### config.mk
export PLATFORM = asap7
export DESIGN_NAME = seg_display_scan_ctrl_flat
export DESIGN_NICKNAME = d
export VERILOG_FILES = /design/src/rtl/seg_display_scan_ctrl_pkg.sv /design/src/rtl/seg_display_scan_ctrl_if.sv /design/src/rtl/seg_display_scan_ctrl_bin2bcd.sv /design/src/rtl/seg_display_scan_ctrl.sv /design/src/flat_wrapper.sv
export SDC_FILE = /design/constraint.sdc
export NUM_CORES = 1
export LEC_CHECK = 0
export ABC_AREA = 0
export BUFFER_PORTS_ARGS = -buffer_cell BUFx2_ASAP7_75t_R
export CAP_MARGIN = 20
export CORE_MARGIN = 2
export CORE_UTILIZATION = 30
export CORNER = BC
export DETAILED_ROUTE_END_ITERATION = 10
export HOLD_SLACK_MARGIN = 3.0
export PLACE_DENSITY_LB_ADDON = 0.08
export SLEW_MARGIN = 15
export SYNTH_ARGS = -nofsm -noshare
export SYNTH_HDL_FRONTEND = slang
export SYNTH_HIERARCHICAL = 1
export SYNTH_MINIMUM_KEEP_SIZE = 0
export SYNTH_SLANG_ARGS = --single-unit
### constraint.sdc
# times in ps, capacitances in fF
create_clock -name clk -period 410 [get_ports clk]
set_clock_uncertainty 10 [all_clocks]
set_input_delay 41 -clock clk [delete_from_list [all_inputs] [get_ports clk]]
set_output_delay 41 -clock clk [all_outputs]
set_load 2 [all_outputs]
### src/rtl/seg_display_scan_ctrl_pkg.sv
// seg_display_pkg: shared codes, FSM states and digit indices for the scan controller
package seg_display_pkg;
  localparam logic [3:0] CODE_MINUS = 4'hF;
  localparam logic [3:0] CODE_BLANK = 4'hE;
  localparam logic [1:0] DIG_ONES = 2'd0;
  localparam logic [1:0] DIG_TENS = 2'd1;
  localparam logic [1:0] DIG_HUNDREDS = 2'd2;
  localparam logic [1:0] DIG_SIGN = 2'd3;
  localparam int CONV_STEPS = 8;
  typedef enum logic [1:0] {IDLE, CONV, COMMIT} state_t;
  function automatic logic [3:0] dd_adj(input logic [3:0] n);
    return n >= 4'd5 ? n + 4'd3 : n;
  endfunction
endpackage

### src/rtl/seg_display_scan_ctrl_if.sv
// seg_display_scan_ctrl_if: load/value/neg request with busy back-pressure
interface seg_display_scan_ctrl_if;
  logic load;
  logic [7:0] value;
  logic neg;
  logic busy;
  modport master(output load, value, neg, input busy);
  modport slave(input load, value, neg, output busy);
endinterface

### src/rtl/seg_display_scan_ctrl_bin2bcd.sv
// bin8_to_bcd_seq: sequential double-dabble, one add-3/shift step per clock
module bin8_to_bcd_seq
  import seg_display_pkg::*;
(
  input  logic        clk,
  input  logic        rst_n,
  input  logic        start,
  input  logic [7:0]  bin,
  output logic        done,
  output logic [11:0] bcd
);
  logic [7:0] sh;
  logic [2:0] cnt;
  logic run;
  logic [11:0] adj;
  // hundreds never exceeds 2, so dropping adj[11] on the shift loses nothing
  assign adj = {dd_adj(bcd[11:8]), dd_adj(bcd[7:4]), dd_adj(bcd[3:0])};
  // done marks the final shift cycle; bcd holds the result from the next cycle on
  assign done = run && cnt == 3'(CONV_STEPS - 1);
  // capture on start, then shift value MSB first into the adjusted BCD register
  always_ff @(posedge clk or negedge rst_n) begin
    if (!rst_n) begin
      sh <= '0;
      bcd <= '0;
      cnt <= '0;
      run <= 1'b0;
    end else if (start) begin
      sh <= bin;
      bcd <= '0;
      cnt <= '0;
      run <= 1'b1;
    end else if (run) begin
      {bcd, sh} <= {adj[10:0], sh, 1'b0};
      cnt <= cnt + 3'd1;
      run <= !done;
    end
  end
endmodule

### src/rtl/seg_display_scan_ctrl.sv
// seg_display_scan_ctrl: converts a signed 8-bit result to BCD and scans it onto a shared decoder
module seg_display_scan_ctrl
  import seg_display_pkg::*;
#(
  parameter int SCAN_DIV = 50000,
  parameter bit BLANK_LZ = 1'b1
) (
  input  logic                    clk,
  input  logic                    rst_n,
  seg_display_scan_ctrl_if.slave  bus,
  output logic [3:0]              bcd_code,
  output logic [3:0]              digit_sel
);
  localparam int PW = SCAN_DIV > 1 ? $clog2(SCAN_DIV) : 1;
  state_t state;
  logic busy_r, neg_r, start, done, tc;
  logic [11:0] bcd;
  logic [3:0] h, t;
  logic [PW-1:0] psc;
  logic [1:0] idx, nidx;
  logic [3:0] held [4];
  assign start = bus.load && !busy_r;
  assign bus.busy = busy_r;
  assign h = bcd[11:8];
  assign t = bcd[7:4];
  bin8_to_bcd_seq u_conv (
    .clk   (clk),
    .rst_n (rst_n),
    .start (start),
    .bin   (bus.value),
    .done  (done),
    .bcd   (bcd)
  );
  // load sequencing; held digits change only in COMMIT so the display never shows a partial result
  always_ff @(posedge clk or negedge rst_n) begin
    if (!rst_n) begin
      state <= IDLE;
      busy_r <= 1'b0;
      neg_r <= 1'b0;
      held <= '{default: CODE_BLANK};
    end else begin
      case (state)
        IDLE: if (start) begin
          state <= CONV;
          busy_r <= 1'b1;
          neg_r <= bus.neg;
        end
        CONV: if (done) state <= COMMIT;
        COMMIT: begin
          state <= IDLE;
          busy_r <= 1'b0;
          held[DIG_ONES] <= bcd[3:0];
          held[DIG_TENS] <= (BLANK_LZ && h == 4'd0 && t == 4'd0) ? CODE_BLANK : t;
          held[DIG_HUNDREDS] <= (BLANK_LZ && h == 4'd0) ? CODE_BLANK : h;
          held[DIG_SIGN] <= neg_r ? CODE_MINUS : CODE_BLANK;
        end
        default: state <= IDLE;
      endcase
    end
  end
  assign tc = psc == PW'(SCAN_DIV - 1);
  assign nidx = tc ? idx + 2'd1 : idx;
  // free-running scan; code and select are loaded together so they always name the same digit
  always_ff @(posedge clk or negedge rst_n) begin
    if (!rst_n) begin
      psc <= '0;
      idx <= DIG_ONES;
      digit_sel <= 4'b0001;
      bcd_code <= CODE_BLANK;
    end else begin
      psc <= tc ? '0 : psc + PW'(1);
      idx <= nidx;
      digit_sel <= 4'b0001 << nidx;
      bcd_code <= held[nidx];
    end
  end
endmodule

### src/flat_wrapper.sv
// flat-port wrapper written by rule: the top's interface ports become plain ports
module seg_display_scan_ctrl_flat import seg_display_pkg::*;
#(
  parameter int SCAN_DIV = 50000,
  parameter bit BLANK_LZ = 1'b1
)
  (clk, rst_n, bcd_code, digit_sel, bus_load, bus_value, bus_neg, bus_busy);
  seg_display_scan_ctrl_if bus_i ();
  input  logic clk;
  input  logic rst_n;
  output logic [3:0] bcd_code;
  output logic [3:0] digit_sel;
  input wire logic [$bits(bus_i.load)-1:0] bus_load;
  input wire logic [$bits(bus_i.value)-1:0] bus_value;
  input wire logic [$bits(bus_i.neg)-1:0] bus_neg;
  output wire logic [$bits(bus_i.busy)-1:0] bus_busy;
  assign bus_i.load = bus_load;
  assign bus_i.value = bus_value;
  assign bus_i.neg = bus_neg;
  assign bus_busy = bus_i.busy;
  seg_display_scan_ctrl #(.SCAN_DIV(SCAN_DIV), .BLANK_LZ(BLANK_LZ)) u_core (.clk(clk), .rst_n(rst_n), .bus(bus_i), .bcd_code(bcd_code), .digit_sel(digit_sel));
endmodule
**Yosys cells after proc, flatten, opt, wreduce, memory -nomap -nowiden**

Cells that the tools add are included.
Widths: inputs -> output; s select.

- $add $sub $neg: 6
- Order comparisons: 4
- Eq/ne operators: 6
- Shift-type cells: 1
- Mux-type cells: 24
- Bitwise logic cells: 1
- Reduce and logical (&&, ||, !) cells: 13

Operator list:

| cell | count |
|---|---|
| $mux 12 | 2 |
| $mux 4 | 6 |
| $add 16x1->16 const B | 1 |
| $eq 16x16->1 const B | 1 |
| $mux 16 | 1 |
| $mux 8 | 2 |
| $ge 4x3->1 const B | 3 |
| $mux 3 | 3 |
| $add 4x2->4 const B | 2 |
| $bmux 4 s2 | 1 |
| $logic_not 4->1 | 2 |
| $mux 2 | 3 |
| $reduce_and 2->1 | 3 |
| $mux 1 | 4 |
| $pmux 2 s2 | 1 |
| $reduce_bool 2->1 | 2 |
| $shl 1x2->4 const A | 1 |
| $add 3x1->3 const B | 1 |
| $add 3x2->3 const B | 1 |
| $eq 3x3->1 const B | 1 |
| $ge 3x3->1 const B | 1 |
| $logic_and 1x1->1 | 3 |
| $not 2->3 | 1 |
| $add 2x1->2 const B | 1 |
| 7 further kinds | 8 |

- Flip-flop bits (word level): 70
- Bits of input ports: 12
- Output and inout bits: 9
- Word-level logic and storage cells: 70

**Depth between registers and ports, before layout**

Gate-level depths: netlist (run 1).

- Depth after elaboration: 6
- Depth in mapped cells: 6

**Cells and area by module**

Netlist (run 1), hierarchy kept.

By module, submodules not included:

| module | times used | cells an instance | area each (um2) | seq. area each (um2) |
|---|---|---|---|---|
| seg_display_scan_ctrl | 1 | 202 | 31.318 | 16.300 |
| bin8_to_bcd_seq | 1 | 139 | 19.814 | 9.098 |

**Worst setup path after synthesis (run 1)**

No wires, ideal clock.

- Path kind: reg2reg
- Start point: register u_core.psc[0]
- End point: register u_core.psc[15]
- Setup time: 14.5 ps
- Arrival: 209.7 ps
- Slack: 175.8 ps
- Stages on the path, launching flop included: 6
- Clock period less this slack: 234.2 ps
- Cell sequence: DFFASRHQNx1 OR5x1 OR5x1 OR5x1 XNOR2x1 AND2x4

- Longest elaborated chain between the ends: 2
- Elaborated cells between the ends (all ways): 3

RTL lines:

| element | RTL line | RTL |
|---|---|---|
| from (decl) | seg_display_scan_ctrl.sv:19 | `logic [PW-1:0] psc;` |
| from (signal assigned) | seg_display_scan_ctrl.sv:71 | `psc <= tc ? '0 : psc + PW'(1);` |
| $add 16x1->16 or $eq 16x16->1 (tied branches) | seg_display_scan_ctrl.sv:71, seg_display_scan_ctrl.sv:61 |  |
| $mux 16 (*) | seg_display_scan_ctrl.sv:71 |  |

Every way passes the cells marked *; elsewhere a longest branch is shown, timed or not.
A chain may end at the register's enable or synchronous reset.

**Final worst setup path (run 1)**

Ends and elaborated chain as after synthesis.

==> impl_metrics.sql, run 1 <==
INSERT INTO impl_metrics (metric_group, metric, value, unit) VALUES
('logic_synthesis', 'synth_top_cells_by_area', 'DFFASRHQNx1_ASAP7_75t_R, AND3x1_ASAP7_75t_R, NAND2x1_ASAP7_75t_R', ''),
('route', 'drt_wl_total', '948', 'um'),
('place', 'placedCellCount', '506', ''),
('timing', 'worstMarginPinSlew', '168.7', 'ps'),
('timing', 'finalCritPeriodShare', '0.5973', ''),
('logic_synthesis', 'synth-main-ff-cell', 'DFFASRHQNx1_ASAP7_75t_R', ''),
('place', 'place_congestion', '0.5297', ''),
('route', 'post_drt_wl_per_cell', '1.789', 'um'),
('critical_path', 'end_kind', 'flip-flop', ''),
('cts', 'cts_inserted_buffers', '9', ''),
('timing', 'finalSetupViolCount', '0', ''),
('route', 'antenna_violating_nets_post_route', '0', ''),
('logic_synthesis', 'most_used_standard_cell_by_instance_count_after_synthesis', 'DFFASRHQNx1_ASAP7_75t_R', ''),
('logic_synthesis', 'synth_area_leader_cell', 'DFFASRHQNx1_ASAP7_75t_R', ''),
('critical_path', 'crit_path_start_kind', 'flip-flop', ''),
('logic_synthesis', 'synth.yosys.seq_area_share', '0.4967', ''),
('cts', 'clock_path_buffers', '2', ''),
('layout', 'antenna_fix_cells', '0', ''),
('floorplanning', 'die_height', '17.06', 'um'),
('route', 'post_drt_via_cell_ratio', '6.275', ''),
('cts', 'htree_num_levels', '3', ''),
('layout', 'fillCellCount', '837', ''),
('run', 'cap_violations', '0', ''),
('place', 'dp_hpwl', '650.1', 'um'),
('timing', 'setup_total_negative_slack', '0', 'ps'),
('logic_synthesis', 'syn_area', '51.13', 'um2'),
('critical_path', 'crit_required', '434', 'ps'),
('logic_synthesis', 'synth_top_area_share', '0.4967', ''),
('floorplanning', 'io_pins', '21', ''),
('layout', 'fin_cells', '530', ''),
('floorplanning', 'fp.dieArea', '290.9', 'um2'),
('timing', 'finalMaxSlewViolations', '0', ''),
('layout', 'finish.net_count', '445', ''),
('logic_synthesis', 'ys_ff_latch', '67', ''),
('floorplanning', 'rows', '47', ''),
('cts', 'cts_setup_buffers', '0', ''),
('place', 'port_buffers', '20', ''),
('timing', 'maxClockFrequency', '4084', 'MHz'),
('critical_path', 'timing.critical_path.cells', 'OR5x1 -> OR5x1 -> OR5x1 -> XNOR2x1 -> AND2x4', ''),
('floorplanning', 'die_w', '17.06', 'um'),
('cts', 'cts_tree', 'built', ''),
('critical_path', 'critical_path_arrival', '268', 'ps'),
('critical_path', 'critical_path_buf_inv_count', '0', ''),
('floorplanning', 'core-area', '164.5', 'um2'),
('logic_synthesis', 'yosysWarningCount', '34', ''),
('cts', 'worstSkewPairLatency', '47', 'ps'),
('critical_path', 'timing.critical_path.fanout_max', '6', ''),
('critical_path', 'crit_slowest_cell', 'DFFASRHQNx1_ASAP7_75t_R', ''),
('route', 'detail_route.drc_violations', '0', ''),
('cts', 'clk_pin_slew_worst_paths', '17', 'ps'),
('power', 'pd_cells', '16530', 'nW/um2'),
('critical_path', 'crit_path_frequent_cell', 'OR5x1_ASAP7_75t_R', ''),
('power', 'power', '0.9831', 'mW'),
('power', 'power.leakage', '27.35', 'nW'),
('timing', 'hold_viol', '0', ''),
('logic_synthesis', 'synth_cells', '341', ''),
('layout', 'fin_util', '0.3617', ''),
('cts', 'cts_sinks', '67', ''),
('grt', 'grt_use_total', '0.04116', ''),
('timing', 'finalCriticalPeriod', '244.9', 'ps'),
('logic_synthesis', 'synth_commonest_cells', 'DFFASRHQNx1_ASAP7_75t_R, INVx1_ASAP7_75t_R, AND3x1_ASAP7_75t_R, NAND2x1_ASAP7_75t_R, AO21x1_ASAP7_75t_R', ''),
('critical_path', 'path_class', 'flip-flop to flip-flop', ''),
('status', 'status', 'finished, final reports clean', ''),
('route', 'drt_pass1_iterations', '2', ''),
('timing', 'unrepaired_setup_endpoints_after_global_routing', 'false', ''),
('route', 'via_count', '3326', ''),
('timing', 'timing.max_slew.rel_slack', '0.4728', ''),
('floorplanning', 'initial_utilization', '0.3109', ''),
('layout', 'final_layout_size_suffix_gt1_frac', '0.2683', ''),
('route', 'initialDrtViolationCount', '82', ''),
('logic_synthesis', 'synth_area_per_cell', '0.1499', 'um2');
report_power, final:
part	internal, mW	switching, mW	leakage (nW)
registers	0.314	0.0888	7.44
clock network	0.123	0.0870	1.67
logic	0.202	0.168	18.2
metal layers:
metal / GRT usage / vias up / wire (um)
M7: 0 / - / 0
M6: 0 / 0 / 0
M5: 0.01593 / 0 / 23
M4: 0.01339 / 23 / 43
M3: 0.07615 / 92 / 434
M2: 0.09604 / 1942 / 447
M1: - / 1269 / -
timing repair:
| item | CTS | global route |
|---|---|---|
| hold buffers | 9 | 1 |
| resized for setup | 0 | 0 |
| hold endpoints to repair | 9 | 1 |
state kept, by name, summed over array words and instances, names as in the netlist:
signal,count
u_core/u_conv/run,1
u_core/bcd_code,4
u_core/u_conv/sh,8
u_core/state,2
u_core/held,13
u_core/u_conv/bcd,12
u_core/u_conv/cnt,3
u_core/neg_r,1
u_core/psc,16
u_core/idx,2
u_core/bus.busy,1
u_core/digit_sel,4
cell usage in the layout (no fill, tap or decap), types with 5 or more instances in the layout:
| cell type | synthesis | final |
|---|---|---|
| BUFx4_ASAP7_75t_R | 0 | 9 |
| TIEHIx1_ASAP7_75t_R | 2 | 67 |
| AND2x2_ASAP7_75t_R | 10 | 10 |
| OAI21x1_ASAP7_75t_R | 8 | 8 |
| INVx1_ASAP7_75t_R | 41 | 41 |
| OR5x1_ASAP7_75t_R | 5 | 5 |
| BUFx2_ASAP7_75t_R | 9 | 30 |
| AOI211x1_ASAP7_75t_R | 5 | 5 |
| OR3x1_ASAP7_75t_R | 18 | 18 |
| OA21x2_ASAP7_75t_R | 9 | 9 |
| AOI21x1_ASAP7_75t_R | 5 | 5 |
| XOR2x2_ASAP7_75t_R | 9 | 9 |
| AOI22x1_ASAP7_75t_R | 6 | 6 |
| OA211x2_ASAP7_75t_R | 17 | 17 |
| AND4x1_ASAP7_75t_R | 5 | 5 |
| NOR2x1_ASAP7_75t_R | 12 | 12 |
| DFFASRHQNx1_ASAP7_75t_R | 67 | 67 |
| AND3x1_ASAP7_75t_R | 27 | 27 |
| NAND2x1_ASAP7_75t_R | 26 | 26 |
| AO21x1_ASAP7_75t_R | 21 | 21 |
| OR2x2_ASAP7_75t_R | 5 | 5 |
kinds of logic after synthesis:
family / count (synthesis) / share of synthesized area
buffers and inverters: 62 / 0.07214
AOI/OAI and AO/OA: 78 / 0.1725
and+or+nand+nor: 118 / 0.2127
other: 2 / 0.001711
DFF: 67 / 0.4967
xor gates and xnor gates: 14 / 0.04420
layout make-up:
| cell class | count | area, um2 | area share |
|---|---|---|---|
| inverters | 46 | 2.129 | 0.03578 |
| multi-input cells | 210 | 21.96 | 0.3691 |
| tie cells | 67 | 2.931 | 0.04926 |
| flip-flops and latches | 67 | 25.40 | 0.4270 |
| clock buffers | 14 | 1.968 | 0.03309 |
| repair buffers | 32 | 2.362 | 0.03971 |
| well taps | 94 | 2.741 | 0.04608 |
tightest hold or removal path, delay by kind of cell:
kind            cells  cell delay (ps)
compound gates      1               13
buf+inv             2               22
per-stage QoR:
stage	setup WS, ps	instance area [um2]	hold WS [ps]
after detailed placement	166.4	56.79	30.49
after global routing	158.8	59.49	3.391
final	165.1	59.49	6.269
after global placement	168.4	56.79	30.45
after floorplan	175.8	53.98	5.208
after CTS	164.3	59.41	3.828
path summary, 6_finish.rpt:
check                      cells after the start            start                    to  slack [ps]
max                                            5    u_core/psc[0]        u_core/psc[15]         165
min                                            3     bus_value[7]   u_core/u_conv/sh[7]           6
max reg2reg                                    5    u_core/psc[0]        u_core/psc[15]         165
min reg2reg                                    1  u_core/held[11]       u_core/held[11]          31
max in group asynchronous                      2            rst_n  u_core/u_conv/bcd[4]         291
min in group asynchronous                      1            rst_n        u_core/psc[13]          14
(Power assumes the default switching activity.)
==> run 2, diff against run 1 <==
clock period = 240 ps   (was 410 ps; I/O delays follow)
==> impl_metrics.sql, run 2 (synthesis results as in run 1) <==
INSERT INTO impl_metrics (metric_group, metric, value, unit) VALUES
('layout', 'fin_util', '0.3829', ''),
('place', 'placedCellCount', '521', ''),
('layout', 'largestRegisters', 'u_core/psc: 16 flops, u_core/held: 13 flops, u_core/u_conv/bcd: 12 flops', ''),
('route', 'initialDrtViolationCount', '98', ''),
('route', 'drt_pass1_iterations', '3', ''),
('grt', 'grt_overflow_total', '0', ''),
('timing', 'unrepaired_setup_endpoints_after_global_routing', 'false', ''),
('layout', 'largest_reg_flops', '16', ''),
('layout', 'fin_cells', '570', ''),
('cts', 'cts_inserted_buffers', '9', ''),
('power', 'pd_cells', '28270', 'nW/um2'),
('grt', 'grt_max_degree', '26', ''),
('layout', 'layout.cells.most_common_list', 'DFFASRHQNx1_ASAP7_75t_R, TIEHIx1_ASAP7_75t_R, BUFx2_ASAP7_75t_R', ''),
('cts', 'cts_tree', 'built', ''),
('power', 'power.leakage', '30.99', 'nW'),
('layout', 'area_growth_syn_to_layout', '23.15', '%'),
('route', 'detail_route.drc_violations', '0', ''),
('place', 'port_buffers', '20', ''),
('cts', 'ctsResizeCount', '0', ''),
('place', 'place_congestion', '0.5157', ''),
('timing', 'finalMaxSlewViolations', '0', ''),
('layout', 'top_register', 'u_core/psc', ''),
('route', 'post_drt_via_cell_ratio', '6.088', ''),
('route', 'post_drt_wl_per_cell', '1.661', 'um'),
('cts', 'clk_pin_slew_worst_paths', '17', 'ps'),
('floorplanning', 'rows', '47', ''),
('floorplanning', 'fp.dieArea', '290.9', 'um2'),
('min_path', 'class_of_the_tightest_hold_or_removal_check', 'input pin to async pin', ''),
('timing', 'finalSetupViolCount', '0', ''),
('timing', 'setup_total_negative_slack', '0', 'ps'),
('cts', 'worstSkewPairLatency', '47', 'ps'),
('timing', 'maxClockFrequency', '4412', 'MHz'),
('cts', 'clock_path_buffers', '2', ''),
('place', 'dp_hpwl', '682.4', 'um'),
('timing', 'post-route-worst-setup-slack', '13.37', 'ps'),
('critical_path', 'path_class', 'flip-flop to flip-flop', ''),
('grt', 'grt_use_total', '0.04198', ''),
('run', 'cap_violations', '0', ''),
('critical_path', 'end_kind', 'flip-flop', ''),
('floorplanning', 'core-area', '164.5', 'um2'),
('power', 'ir_drop', '6.890', 'mV'),
('layout', 'finish.net_count', '483', ''),
('layout', 'antenna_fix_cells', '0', ''),
('critical_path', 'worst_r2r_endpoint', 'u_core/psc[10]', ''),
('route', 'm4_routed_wl', '48', 'um'),
('cts', 'cts_sinks', '67', ''),
('timing', 'finalCritPeriodShare', '0.9443', ''),
('timing', 'timing.max_slew.rel_slack', '0.6841', ''),
('critical_path', 'critical_path_arrival', '251', 'ps'),
('timing', 'hold_viol', '0', ''),
('route', 'antenna_violating_nets_post_route', '0', ''),
('timing', 'finalCriticalPeriod', '226.6', 'ps'),
('timing', 'worstMarginPinSlew', '101.1', 'ps'),
('floorplanning', 'die_w', '17.06', 'um'),
('layout', 'final_layout_size_suffix_gt1_frac', '0.3298', ''),
('critical_path', 'crit_path_start_kind', 'flip-flop', ''),
('route', 'drt_wl_total', '947', 'um'),
('critical_path', 'reg2reg_depth', '5', ''),
('critical_path', 'timing.critical_path.fanout_max', '5', ''),
('floorplanning', 'initial_utilization', '0.3109', ''),
('cts', 'clock_tree.root_cell', 'BUFx4_ASAP7_75t_R', ''),
('critical_path', 'crit_required', '264', 'ps'),
('place', 'post-place-ws', '14.83', 'ps'),
('route', 'wl_m2', '426', 'um'),
('floorplanning', 'io_pins', '21', ''),
('route', 'via_count', '3470', ''),
('route', 'm3WireLength', '451', 'um'),
('critical_path', 'rr_startpoint', 'u_core/psc[3]', ''),
('floorplanning', 'die_height', '17.06', 'um'),
('grt', 'first_pass_grt_wire_length', '1549', 'um'),
('grt', 'via_count_of_the_first_global_routing_pass', '3130', ''),
('critical_path', 'timing.reg2reg.setup_slack', '13', 'ps'),
('timing', 'fin_hold_ws', '12.16', 'ps'),
('status', 'status', 'finished, final reports clean', ''),
('cts', 'htree_num_levels', '3', '');
## run 2: changes by cell type in the layout (fill, tap and decap cells not counted), sizes merged
cell / previous run / this run
BUF: 46 / 85
INV: 46 / 47
## run 2: worst max-delay path, stage by stage, from the launching register on
cell	delay [ps]
DFFASRHQNx1_ASAP7_75t_R	48
OR5x1_ASAP7_75t_R	46
OR3x4_ASAP7_75t_R	38
OR2x2_ASAP7_75t_R	21
OR3x1_ASAP7_75t_R	25
XOR2x2_ASAP7_75t_R	25
## run 2: where the power goes
part | total (mW) | internal [mW] | switching [mW]
Combinational | 0.700 | 0.393 | 0.307
Clock | 0.397 | 0.241 | 0.157
Sequential | 0.683 | 0.535 | 0.148
Total | 1.78 | 1.17 | 0.611
## run 2: per-layer routing
metal / track usage / vias up / share of wire
M3: 0.07709 / 110 / 0.48
M6: 0 / 0 / 0
M4: 0.01353 / 19 / 0.051
M2: 0.09899 / 1995 / 0.45
M5: 0.01593 / 0 / 0.022
M7: 0 / - / 0
M1: - / 1346 / -
## run 2: worst max-delay path by stage
stage	from	to	slack [ps]	depth (start not counted)
final	u_core/psc[3]	u_core/psc[10]	13	5
after global routing	u_core/psc[3]	u_core/psc[15]	8	5
after CTS	u_core/psc[3]	u_core/psc[15]	13	5
after detailed placement	u_core/psc[3]	u_core/psc[15]	15	5
after global placement	u_core/psc[0]	u_core/psc[15]	17	5
after floorplan	u_core/psc[0]	u_core/psc[15]	6	5
## run 2: metrics by stage
step | power [mW] | instance area (um2)
final | 1.780 | 62.97
after global routing | 1.853 | 62.97
after CTS | 1.794 | 62.97
after detailed placement | 1.342 | 58.28
after global placement | 1.339 | 58.28
after floorplan | 1.276 | 53.98
## run 2: layout make-up
cell class / count / area (um2)
clock inverters: 1 / 0.08748
tie cells: 67 / 2.931
multi-input cells: 210 / 21.96
well taps: 94 / 2.741
repair buffers: 70 / 5.526
flip-flops and latches: 67 / 25.40
clock buffers: 15 / 2.202
fillers: 853 / 101.5
inverters: 46 / 2.129
## run 2: repair_timing
action | CTS | global route
setup buffers | 0 | 0
hold endpoints to repair | 29 | 0
hold buffers | 33 | 0
==> run 3, diff against run 2 <==
clock period = 180 ps   (was 240 ps; I/O delays follow)
==> impl_metrics.sql, run 3 (synthesis results as in run 1) <==
INSERT INTO impl_metrics (metric_group, metric, value, unit) VALUES
('grt', 'via_count_of_the_first_global_routing_pass', '3327', ''),
('cts', 'clock_tree.root_cell', 'BUFx4_ASAP7_75t_R', ''),
('run', 'cap_violations', '0', ''),
('timing', 'hold_viol', '0', ''),
('layout', 'largest_reg_flops', '16', ''),
('route', 'via_count', '3548', ''),
('critical_path', 'rr_startpoint', 'u_core/psc[1]', ''),
('layout', 'final_layout_size_suffix_gt1_frac', '0.3828', ''),
('grt', 'grt_max_degree', '19', ''),
('critical_path', 'timing.critical_path.cells', 'OR5x1 -> OR5x1 -> OR3x4 -> OAI21x1 -> AND3x1', ''),
('critical_path', 'critical_path_arrival', '238', 'ps'),
('cts', 'clk_pin_slew_worst_paths', '17', 'ps'),
('cts', 'clock_path_buffers', '2', ''),
('route', 'initialDrtViolationCount', '69', ''),
('power', 'total_switching_power', '0.8312', 'mW'),
('place', 'place_congestion', '0.5266', ''),
('place', 'dpl_cell_area', '61.18', 'um2'),
('layout', 'top_register', 'u_core/psc', ''),
('route', 'detail_route.drc_violations', '0', ''),
('timing', 'unrepaired_setup_endpoints_after_global_routing', 'true', ''),
('floorplanning', 'rows', '47', ''),
('layout', 'fillCellCount', '862', ''),
('critical_path', 'end_kind', 'flip-flop', ''),
('layout', 'largestRegisters', 'u_core/psc: 16 flops, u_core/held: 13 flops, u_core/u_conv/bcd: 12 flops', ''),
('critical_path', 'timing.critical_path.fanout_max', '3', ''),
('power', 'pd_cells', '35690', 'nW/um2'),
('place', 'placedCellCount', '549', ''),
('layout', 'fin_util', '0.4031', ''),
('cts', 'cts_inserted_buffers', '9', ''),
('power', 'p_int', '1.535', 'mW'),
('critical_path', 'worst_path_largest_cell_delay', '47', 'ps'),
('timing', 'timing.max_slew.rel_slack', '0.7598', ''),
('route', 'antenna_violating_nets_post_route', '0', ''),
('floorplanning', 'initial_utilization', '0.3109', ''),
('power', 'power.share.clock', '0.191', ''),
('route', 'post_drt_via_cell_ratio', '5.855', ''),
('critical_path', 'crit_path_start_kind', 'flip-flop', ''),
('critical_path', 'crit_slowest_cell', 'DFFASRHQNx1_ASAP7_75t_R', ''),
('layout', 'postLayoutCellArea', '66.30', 'um2'),
('place', 'port_buffers', '20', ''),
('critical_path', 'worst_r2r_endpoint', 'u_core/psc[14]', ''),
('power', 'power', '2.366', 'mW'),
('critical_path', 'worst_setup_path_startpoint', 'u_core/psc[1]', ''),
('grt', 'grt_overflow_total', '0', ''),
('critical_path', 'critical_path_buf_inv_count', '0', ''),
('grt', 'first_pass_grt_wire_length', '1614', 'um'),
('timing', 'finalMaxSlewViolations', '0', ''),
('place', 'dp_hpwl', '677.2', 'um'),
('critical_path', 'crit_required', '203', 'ps'),
('min_path', 'timing.hold.worst.start', 'bus_value[0]', ''),
('power', 'swShare', '0.3513', ''),
('min_path', 'timing.hold.worst_path_depth', '5', ''),
('power', 'power_frac_seq', '0.373', ''),
('timing', 'finalCriticalPeriod', '215.2', 'ps'),
('critical_path', 'reg2reg_depth', '5', ''),
('status', 'status', 'finished with violations', ''),
('layout', 'area_growth_syn_to_layout', '29.66', '%'),
('floorplanning', 'io_pins', '21', ''),
('floorplanning', 'die_w', '17.06', 'um'),
('place', 'post-place-ws', '-37.50', 'ps'),
('cts', 'cts_sinks', '67', ''),
('timing', 'maxClockFrequency', '4646', 'MHz'),
('layout', 'fin_cells', '606', ''),
('critical_path', 'timing.reg2reg.setup_slack', '-35', 'ps'),
('cts', 'worstSkewPairLatency', '47', 'ps'),
('cts', 'htree_num_levels', '3', ''),
('status', 'failed_checks', 'negative setup slack', ''),
('cts', 'cts_tree', 'built', ''),
('min_path', 'class_of_the_tightest_hold_or_removal_check', 'input pin to flip-flop', ''),
('grt', 'globalRoutem4Util', '0.01312', ''),
('grt', 'm2_usage_grt', '0.09764', ''),
('timing', 'fin_hold_ws', '7.297', 'ps'),
('layout', 'layout.cells.most_common_list', 'DFFASRHQNx1_ASAP7_75t_R, TIEHIx1_ASAP7_75t_R, BUFx2_ASAP7_75t_R', ''),
('layout', 'finish.net_count', '519', ''),
('grt', 'grt_use_total', '0.04320', ''),
('min_path', 'min_to', 'u_core/u_conv/sh[0]', ''),
('grt', 'groute.layer.m3.usage', '0.08387', ''),
('timing', 'post-route-worst-setup-slack', '-35.23', 'ps'),
('critical_path', 'cpLargestDelayFamily', 'simple AND/OR/NAND/NOR gates', ''),
('power', 'ir_drop', '6.419', 'mV'),
('critical_path', 'crit_path_frequent_cell', 'OR5x1_ASAP7_75t_R', ''),
('timing', 'finalSetupViolCount', '21', ''),
('floorplanning', 'die_height', '17.06', 'um'),
('timing', 'finalCritPeriodShare', '1.196', ''),
('timing', 'worstMarginPinSlew', '76.86', 'ps'),
('route', 'drt_pass1_iterations', '4', ''),
('layout', 'antenna_fix_cells', '0', ''),
('route', 'wl_m2', '436', 'um'),
('grt', 'busiest_layer', 'M2', ''),
('power', 'comb_power_share', '0.436', ''),
('route', 'm4_routed_wl', '34', 'um'),
('critical_path', 'path_class', 'flip-flop to flip-flop', ''),
('floorplanning', 'fp.dieArea', '290.9', 'um2'),
('timing', 'setup_total_negative_slack', '-445.2', 'ps'),
('floorplanning', 'core-area', '164.5', 'um2'),
('route', 'post_drt_wl_per_cell', '1.601', 'um'),
('route', 'drt_wl_total', '970', 'um'),
('power', 'power.leakage', '36.06', 'nW'),
('route', 'm3WireLength', '476', 'um');
run 3: layer usage:
layer	vias to the layer above	part of all wire
M1	1419	-
M2	2048	0.45
M3	60	0.49
M4	21	0.035
M5	0	0.024
M6	0	0
M7	-	0
run 3: how the worst max path moves through the flow:
stage	endpoint	slack [ps]	cells after the start
floorplan	u_core/psc[14]	-51	5
global route	u_core/psc[14]	-38	5
global placement	u_core/psc[14]	-37	5
CTS	u_core/psc[14]	-34	5
finish	u_core/psc[14]	-35	5
detailed placement	u_core/psc[14]	-38	5
run 3: tightest hold or removal path: stages:
cell,delay [ps]
BUFx2_ASAP7_75t_R,10
BUFx2_ASAP7_75t_R,12
BUFx2_ASAP7_75t_R,12
AO21x1_ASAP7_75t_R,13
BUFx2_ASAP7_75t_R,13
run 3: final cells by class:
cell class	count	area, um2	area share
clock buffer	13	1.677	0.02529
clock inverter	3	0.2187	0.003299
inverter	46	2.129	0.03211
multi-input combinational	210	22.18	0.3345
sequential	67	25.40	0.3831
tap	94	2.741	0.04135
tie	67	2.931	0.04420
timing repair buffer	106	9.025	0.1361
run 3: power by group through the flow:
stage / combinational [mW] / sequential [mW] / clock, mW
floorplan: 0.829 / 0.875 / 0
global placement: 0.953 / 0.897 / 0
detailed placement: 0.953 / 0.899 / 0
CTS: 1.03 / 0.885 / 0.462
global route: 1.09 / 0.896 / 0.482
finish: 1.03 / 0.882 / 0.452
run 3: timing repair:
| action | 4_1_cts | 5_1_grt |
|---|---|---|
| hold buffers | 33 | 0 |
| setup buffers | 6 | 2 |
| endpoints found under the hold margin | 36 | 0 |
| resized for setup | 1 | 1 |
| endpoints found under the setup margin | 21 | 24 |
| pin swaps | 15 | 5 |
